`config.mk`:
```
export PLATFORM = asap7
export DESIGN_NAME = speck_round_ctrl
export DESIGN_NICKNAME = d
export VERILOG_FILES = /design/src/rtl/speck_round_ctrl.sv
export SDC_FILE = /design/constraint.sdc
export NUM_CORES = 1
export LEC_CHECK = 0
export ABC_AREA = 1
export BUFFER_PORTS_ARGS = -buffer_cell BUFx4_ASAP7_75t_R
export CORE_MARGIN = 3
export CORE_UTILIZATION = 55
export CORNER = BC
export DETAILED_ROUTE_END_ITERATION = 16
export PLACE_DENSITY = 0.79
export SYNTH_ARGS = -nofsm -noshare
export SYNTH_HDL_FRONTEND = slang
export SYNTH_SLANG_ARGS = --single-unit
```
`constraint.sdc`:
```
# times in ps, capacitances in fF
create_clock -name clk -period 350 [get_ports clk]
set_input_delay 35 -clock clk [delete_from_list [all_inputs] [get_ports clk]]
set_output_delay 35 -clock clk [all_outputs]
set_load 1 [all_outputs]
```
`src/rtl/speck_round_ctrl.sv`:
```
// speck_round_ctrl: SPECK128/128 round sequencer driving an external key-schedule unit.
// Define SPECK_CTRL_TIMEOUT_EN to abort with an error pulse when ks_finished never arrives.
module speck_round_ctrl #(
    parameter int ROUNDS     = 32,
    parameter int KS_TIMEOUT = 64
) (
    input  logic         clk,
    input  logic         rst_n,
    input  logic         start,
    input  logic [127:0] key,
    input  logic [127:0] plaintext,
    output logic         busy,
    output logic         done,
    output logic         error,
    output logic [127:0] ciphertext,
    output logic         ks_start,
    output logic [127:0] ks_key_in,
    output logic [5:0]   ks_round,
    input  logic         ks_finished,
    input  logic [127:0] ks_key_out
);
    typedef enum logic [2:0] {IDLE, LOAD, ROUND, KS_REQ, KS_WAIT, DONE} state_t;
    state_t state;
    logic [63:0] x, y, x_next, y_next;
    // ks_key_in doubles as the working {l, k} register; k is its low half
    assign x_next = ({x[7:0], x[63:8]} + y) ^ ks_key_in[63:0];
    assign y_next = {y[60:0], y[63:61]} ^ x_next;
`ifdef SPECK_CTRL_TIMEOUT_EN
    localparam int CW = $clog2(KS_TIMEOUT + 1);
    logic [CW-1:0] wait_cnt;
`else
    assign error = 1'b0;
`endif
    always_ff @(posedge clk) begin
        if (!rst_n) begin
            state      <= IDLE;
            busy       <= 1'b0;
            done       <= 1'b0;
            ks_start   <= 1'b0;
            ciphertext <= '0;
            ks_round   <= '0;
            ks_key_in  <= '0;
            x          <= '0;
            y          <= '0;
`ifdef SPECK_CTRL_TIMEOUT_EN
            error      <= 1'b0;
            wait_cnt   <= '0;
`endif
        end else begin
            done     <= 1'b0;
            ks_start <= 1'b0;
`ifdef SPECK_CTRL_TIMEOUT_EN
            error    <= 1'b0;
`endif
            case (state)
                IDLE: if (start) begin
                    state     <= LOAD;
                    busy      <= 1'b1;
                    {x, y}    <= plaintext;
                    ks_key_in <= key;
                end
                LOAD: begin
                    state    <= ROUND;
                    ks_round <= '0;
                end
                ROUND: begin
                    x <= x_next;
                    y <= y_next;
                    if (ks_round == 6'(ROUNDS - 1)) begin
                        state      <= DONE;
                        done       <= 1'b1;
                        ciphertext <= {x_next, y_next};
                    end else begin
                        state    <= KS_REQ;
                        ks_start <= 1'b1;
                    end
                end
                KS_REQ: begin
                    state <= KS_WAIT;
`ifdef SPECK_CTRL_TIMEOUT_EN
                    wait_cnt <= '0;
`endif
                end
                KS_WAIT: begin
                    if (ks_finished) begin
                        ks_key_in <= ks_key_out;
                        ks_round  <= ks_round + 6'd1;
                        state     <= ROUND;
                    end
`ifdef SPECK_CTRL_TIMEOUT_EN
                    else if (wait_cnt == CW'(KS_TIMEOUT - 1)) begin
                        error <= 1'b1;
                        busy  <= 1'b0;
                        state <= IDLE;
                    end else begin
                        wait_cnt <= wait_cnt + 1'b1;
                    end
`endif
                end
                DONE: begin
                    state <= IDLE;
                    busy  <= 1'b0;
                end
                default: begin
                    state <= IDLE;
                    busy  <= 1'b0;
                end
            endcase
        end
    end
endmodule

```
==> impl_metrics.env, run 1 <==
export IMPL_p_total_w=0.005874
export IMPL_worst_ir_drop_vdd_v=0.009108
export IMPL_syn_inst=3540
export IMPL_cts_tree="built"
export IMPL_finalNetCount=4764
export IMPL_synth_simple_gate_area_share_pct=20.62
export IMPL_drc_errors=0
export IMPL_drt_iter0_markers=599
export IMPL_drive_above_1_share_pct=38.53
export IMPL_grt_pass1_wl_um=19380
export IMPL_clk_latency_ps=77
export IMPL_synthFlopType="DFFHQNx1"
export IMPL_post_dp_hpwl_um=11010
export IMPL_final_util_pct=69.16
export IMPL_status="finished, final reports clean"
export IMPL_ant_nets=0
export IMPL_clock_fmax_mhz=3211
export IMPL_hp_class="in -> reg"
export IMPL_max_cap_violations=0
export IMPL_period_share_pct=88.97
export IMPL_syn_area_per_cell_um2=0.1171
export IMPL_num_vias=34820
export IMPL_ctsRootBufferMaster="BUFx8"
export IMPL_cts_made_buffers=22
export IMPL_setup_viol=0
export IMPL_gp_congestion=0.6432
export IMPL_htreeDepth=1
export IMPL_slowest_delay_ps=50
export IMPL_cts_resized_gates=0
export IMPL_io_buffers=652
export IMPL_cp_cell_sequence="NOR2x1, INVx1, FAx1, NAND3x1, NAND2x1, NAND2x2, AOI21x1, NAND2x2, NAND2x1, XNOR2x1, XOR2x1, AO21x1, AOI21x1"
export IMPL_grt_use_total_pct=14.05
export IMPL_final_setup_skew_ps=9.870
export IMPL_routedWlPerCell_um=2.938
export IMPL_ys_warn_count=1
export IMPL_crit_fanout=4
export IMPL_synthArstFlopShare_pct=0
export IMPL_cts_buffer_depth=3
export IMPL_tns_ps=0
export IMPL_p_leak_nw=342.2
export IMPL_grt_pass1_vias=31400
export IMPL_fp_row_count=100
export IMPL_vias_per_cell=7.505
export IMPL_cp_data_arrival_time_ps=374
export IMPL_core_area_um2=740.7
export IMPL_routed_wl_um=13630
export IMPL_area_growth_synth_to_final_pct=23.54
export IMPL_crit_type="reg -> reg"
export IMPL_die_area_mm2=0.001119
export IMPL_cts_sinks=396
export IMPL_final_cell_mix="652 x BUFx4, 582 x INVx1, 426 x AOI21x1"
export IMPL_synth_comb_area_leader="compound AO/OA/AOI/OAI gates"
export IMPL_cts_hold_buf=304
export IMPL_synth_compound_area_share_pct=32.43
export IMPL_path_clk_slew_ps=15
export IMPL_critPathLaunchType="flip-flop"
export IMPL_route_m4_wl_um=2257
export IMPL_crit_path_top_delay_cell="DFFHQNx1"
export IMPL_post_cts_setup_buffers=0
export IMPL_synthDistinctLibCells=37
export IMPL_synth_area_um2=414.7
export IMPL_drv_slew=0
export IMPL_synth_xor_area_share_pct=8.048
export IMPL_synth_nets=3929
export IMPL_maxUsedRoutingLayer="M6"
export IMPL_synthAdderAreaFrac_pct=0.7770
export IMPL_ys_ff_latch=396
export IMPL_drt_m2_wl_um=4251
export IMPL_start_util_pct=55.99
export IMPL_cp_required_ps=413
export IMPL_worst_pin_slew_ps=310.7
export IMPL_yosysSeqAreaShare_pct=27.85
export IMPL_grt_ovfl_total=0
export IMPL_critPathCaptureType="flip-flop"
export IMPL_die_w_um=33.46
export IMPL_slew_headroom_pct=2.905
export IMPL_final_hold_viol_count=0
export IMPL_power_density_mw_per_mm2=11470
export IMPL_die_h_um=33.46
export IMPL_layout_commonest_cell="BUFx4"
export IMPL_post_route_min_period_ps=311.4
export IMPL_rsz0062_at_grt="no"
export IMPL_wl_m3_um=6118
export IMPL_final_fill_count=3949
export IMPL_antenna_cells=0
export IMPL_firstDrtPassIters=5
export IMPL_grt_max_degree=131
export IMPL_ios=654
[worst max-delay path: cells and delay by family, from the launching register on]
kind / cells / cell delay (ps)
and+or+nand+nor: 6 / 113
DFF: 1 / 50
AOI/OAI and AO/OA: 3 / 49
xor gates and xnor gates: 2 / 48
adders and majority gates: 1 / 24
buffers and inverters: 1 / 13
[kinds of logic (layout without fill, tap and decap cells)]
family | after synthesis | count (layout)
flip-flops | 396 | 396
buffers and inverters | 817 | 1666
other | 1 | 1
XOR/XNOR | 206 | 206
AO/OA/AOI/OAI | 1193 | 1193
AND/OR/NAND/NOR | 903 | 903
adder cells (fa/ha/maj) | 24 | 24
[sequential cells by signal (all words and copies together) (netlist names)]
name,cells
busy,1
ciphertext,128
done,1
ks_key_in,128
ks_round,6
ks_start,1
state,3
x,64
y,64
[power breakdown]
| group | total [W] | internal [W] | switching (W) | leakage (nW) |
|---|---|---|---|---|
| Clock | 0.00142 | 0.000763 | 0.000658 | 9.73 |
| Combinational | 0.00241 | 0.00116 | 0.00124 | 268 |
| Sequential | 0.00205 | 0.00192 | 0.000126 | 64.4 |
[cell usage after synthesis, types with 22 or more instances]
| master | count | share of area, % |
|---|---|---|
| NAND2x1 | 356 | 7.5 |
| NAND2x2 | 24 | 0.84 |
| NOR2x2 | 22 | 0.77 |
| AND3x1 | 158 | 3.3 |
| AOI21x1 | 426 | 12 |
| NAND3x1 | 33 | 1.3 |
| XNOR2x2 | 34 | 1.3 |
| INVx2 | 27 | 0.38 |
| AO22x1 | 75 | 2.4 |
| DFFHQNx1 | 396 | 28 |
| NOR2x1 | 197 | 4.2 |
| BUFx2 | 187 | 3.3 |
| AND2x2 | 90 | 1.9 |
| OA211x2 | 131 | 3.7 |
| AO32x1 | 24 | 0.68 |
| OAI21x1 | 195 | 5.5 |
| AO21x1 | 178 | 3.8 |
| INVx1 | 587 | 6.2 |
| OA21x2 | 125 | 3.1 |
| MAJx2 | 23 | 0.73 |
| XOR2x2 | 149 | 5.8 |
[layout make-up]
class	count	area, µm²	area share [%]
clock buffers	32	9.171	1.790
clock inverters	6	0.8602	0.1679
inverters	620	27.82	5.430
multi-input cells	2326	256.9	50.14
flip-flops and latches	396	115.5	22.54
well taps	251	7.319	1.429
tie cells	1	0.04374	0.008538
repair buffers	1008	94.71	18.49
[per-layer routing]
metal,track usage [%],vias up
M7,0,-
M4,8.139,505
M6,0,0
M5,5.812,6
M3,27.03,2481
M1,-,13170
M2,28.13,18660
[stage by stage]
| stage | hold WS (ps) | setup slack, ps | cells | area (µm²) |
|---|---|---|---|---|
| after floorplan | 38.76 | 64.97 | 3540 | 414.7 |
| after detailed placement | 43.55 | 41.74 | 4298 | 480.1 |
| after CTS | 0.08220 | 41.86 | 4640 | 512.3 |
| after global placement | 43.88 | 44.76 | 4298 | 480.1 |
| final | 2.712 | 38.59 | 4640 | 512.3 |
| after global routing | 0.9150 | 26.54 | 4640 | 512.3 |
[worst paths after layout]
| path | from | endpoint | slack [ps] | depth (start not counted) |
|---|---|---|---|---|
| hold reg to reg | ks_round[1] | ks_round[1] | 44 | 1 |
| setup reg to reg | y[0] | y[28] | 39 | 13 |
| setup / recovery | y[0] | y[28] | 39 | 13 |
| hold / removal | plaintext[21] | y[21] | 3 | 5 |
No activity file was read; power rests on OpenSTA's default activity.
==> run 2, diff against run 1 <==
--- a/config.mk
+++ b/config.mk
@@ -12,6 +12,7 @@
 export CORNER = BC
 export DETAILED_ROUTE_END_ITERATION = 16
 export PLACE_DENSITY = 0.79
+export RECOVER_POWER = 100
 export SYNTH_ARGS = -nofsm -noshare
 export SYNTH_HDL_FRONTEND = slang
 export SYNTH_SLANG_ARGS = --single-unit
==> impl_metrics.env, run 2 (same netlist as run 1, synthesis figures left out) <==
export IMPL_drt_iter0_markers=566
export IMPL_cts_buffer_depth=3
export IMPL_final_fill_count=3967
export IMPL_final_cell_mix="652 x BUFx4, 589 x INVx1, 426 x AOI21x1"
export IMPL_start_util_pct=55.99
export IMPL_critPathCaptureType="flip-flop"
export IMPL_cp_top_family="buffers and inverters"
export IMPL_cp_cell_sequence="INVx1, NAND2x1, NOR2x1, AND2x2, INVx1, BUFx6f, AND3x1, AO21x1"
export IMPL_htreeDepth=1
export IMPL_firstDrtPassIters=4
export IMPL_crit_top_cell="INVx1"
export IMPL_drive_above_1_share_pct=38.07
export IMPL_core_area_um2=740.7
export IMPL_die_h_um=33.46
export IMPL_grt_pass1_wl_um=19380
export IMPL_hp_class="in -> reg"
export IMPL_regArea_um2=115.5
export IMPL_period_share_pct=93.38
export IMPL_path_clk_slew_ps=17
export IMPL_grt_pass1_vias=31400
export IMPL_rsz0062_at_grt="no"
export IMPL_power_density_mw_per_mm2=11480
export IMPL_final_hold_viol_count=0
export IMPL_cp_data_arrival_time_ps=388
export IMPL_slowest_delay_ps=60
export IMPL_multi_input_area_um2=256.1
export IMPL_drc_errors=0
export IMPL_ios=654
export IMPL_grt_max_degree=131
export IMPL_critPathLaunchType="flip-flop"
export IMPL_post_route_min_period_ps=326.8
export IMPL_cts_sinks=396
export IMPL_status="finished, violations left"
export IMPL_die_w_um=33.46
export IMPL_max_cap_violations=0
export IMPL_antenna_cells=0
export IMPL_clk_latency_ps=77
export IMPL_setup_viol=0
export IMPL_ctsRootBufferMaster="BUFx8"
export IMPL_slew_headroom_pct=-0.2053
export IMPL_stdcell_count=4640
export IMPL_layout_commonest_cell="BUFx4"
export IMPL_reg_top3="ciphertext: 128 flops, ks_key_in: 128 flops"
export IMPL_placed_cells=4298
export IMPL_grt_ovfl_total=0
export IMPL_vias_per_cell=7.483
export IMPL_fp_row_count=100
export IMPL_violations="slew limit"
export IMPL_p_leak_nw=340.4
export IMPL_finalNetCount=4764
export IMPL_routed_wl_um=13660
export IMPL_p_total_w=0.005862
export IMPL_critPathLaunch="state[1]"
export IMPL_cts_tree="built"
export IMPL_r2r_start="state[1]"
export IMPL_crit_type="reg -> reg"
export IMPL_area_growth_synth_to_final_pct=23.17
export IMPL_drv_slew=5
export IMPL_grt_use_total_pct=14.05
export IMPL_worst_ir_drop_vdd_v=0.009063
export IMPL_final_setup_skew_ps=10.02
export IMPL_gp_congestion=0.6432
export IMPL_die_area_mm2=0.001119
export IMPL_num_vias=34720
export IMPL_ant_nets=0
export IMPL_routedWlPerCell_um=2.944
export IMPL_cts_made_buffers=22
export IMPL_crit_path_top_delay_cell="INVx1"
export IMPL_tns_ps=0
export IMPL_hold_start="plaintext[68]"
export IMPL_crit_fanout=38
export IMPL_io_buffers=652
export IMPL_cp_required_ps=411
export IMPL_clock_fmax_mhz=3060
export IMPL_post_dp_hpwl_um=11010
export IMPL_holdWs_ps=4.418
export IMPL_worst_pin_slew_ps=320.7
export IMPL_path_buf_inv=3
-- run 2: cell count changes in the layout (fill, tap and decap cells not counted) --
cell     delta
BUFx3      -10
NOR2x1      +7
NAND2x2     -6
AND2x2      +1
BUFx2      +16
AND2x4      -1
BUFx6f      -6
INVx2       -6
INVx1       +7
INVx3       -1
NAND2x1     +6
NOR2x2      -7
-- run 2: worst reg2reg max path, delay by kind of cell, from the launching register on --
family,cells,stage delay [ps]
DFF,1,50
AOI/OAI and AO/OA,1,12
buffers and inverters,3,122
and+or+nand+nor,4,129
-- run 2: final cells by class --
type                    instances  area share [%]
tie cells                       1        0.008564
clock inverters                 6          0.1684
well taps                     251           1.433
repair buffers               1008           18.43
multi-input cells            2326           50.13
inverters                     620           5.424
flip-flops and latches        396           22.61
clock buffers                  32           1.796
-- run 2: where the power goes --
| part | leakage, nW | total (W) | internal, W | switching, W |
|---|---|---|---|---|
| logic | 266 | 0.00239 | 0.00116 | 0.00124 |
| registers | 64.4 | 0.00205 | 0.00192 | 0.000126 |
| clock network | 9.73 | 0.00142 | 0.000763 | 0.000657 |
-- run 2: layer usage --
| layer | global-route usage (%) | vias up | wire length (µm) |
|---|---|---|---|
| M1 | - | 13170 | - |
| M2 | 28.13 | 18560 | 4275 |
| M3 | 27.03 | 2492 | 6126 |
| M4 | 8.139 | 493 | 2246 |
| M5 | 5.812 | 10 | 1007 |
| M6 | 0 | 0 | 4 |
| M7 | 0 | - | 0 |
-- run 2: repair_timing --
action / 4_1_cts / 5_1_grt
gates resized for setup: 0 / 0
hold buffers: 304 / 0
hold endpoints to repair: 247 / 0
setup buffers: 0 / 0
-- run 2: worst paths after layout --
path | end | slack (ps) | depth (start not counted)
worst max-delay path | ciphertext[105] | 23 | 8
worst min-delay path | x[4] | 4 | 4
worst max register to register | ciphertext[105] | 23 | 8
worst min register to register | ks_round[1] | 44 | 1
-- run 2: through the flow --
step / area, µm² / util (%) / setup slack, ps
after CTS: 512.3 / 69.16 / 41.86
final: 510.8 / 68.96 / 23.18
after global routing: 510.8 / 68.96 / 18.89
after detailed placement: 480.1 / 64.82 / 41.74
after floorplan: 414.7 / - / 64.97
after global placement: 480.1 / 64.82 / 44.76
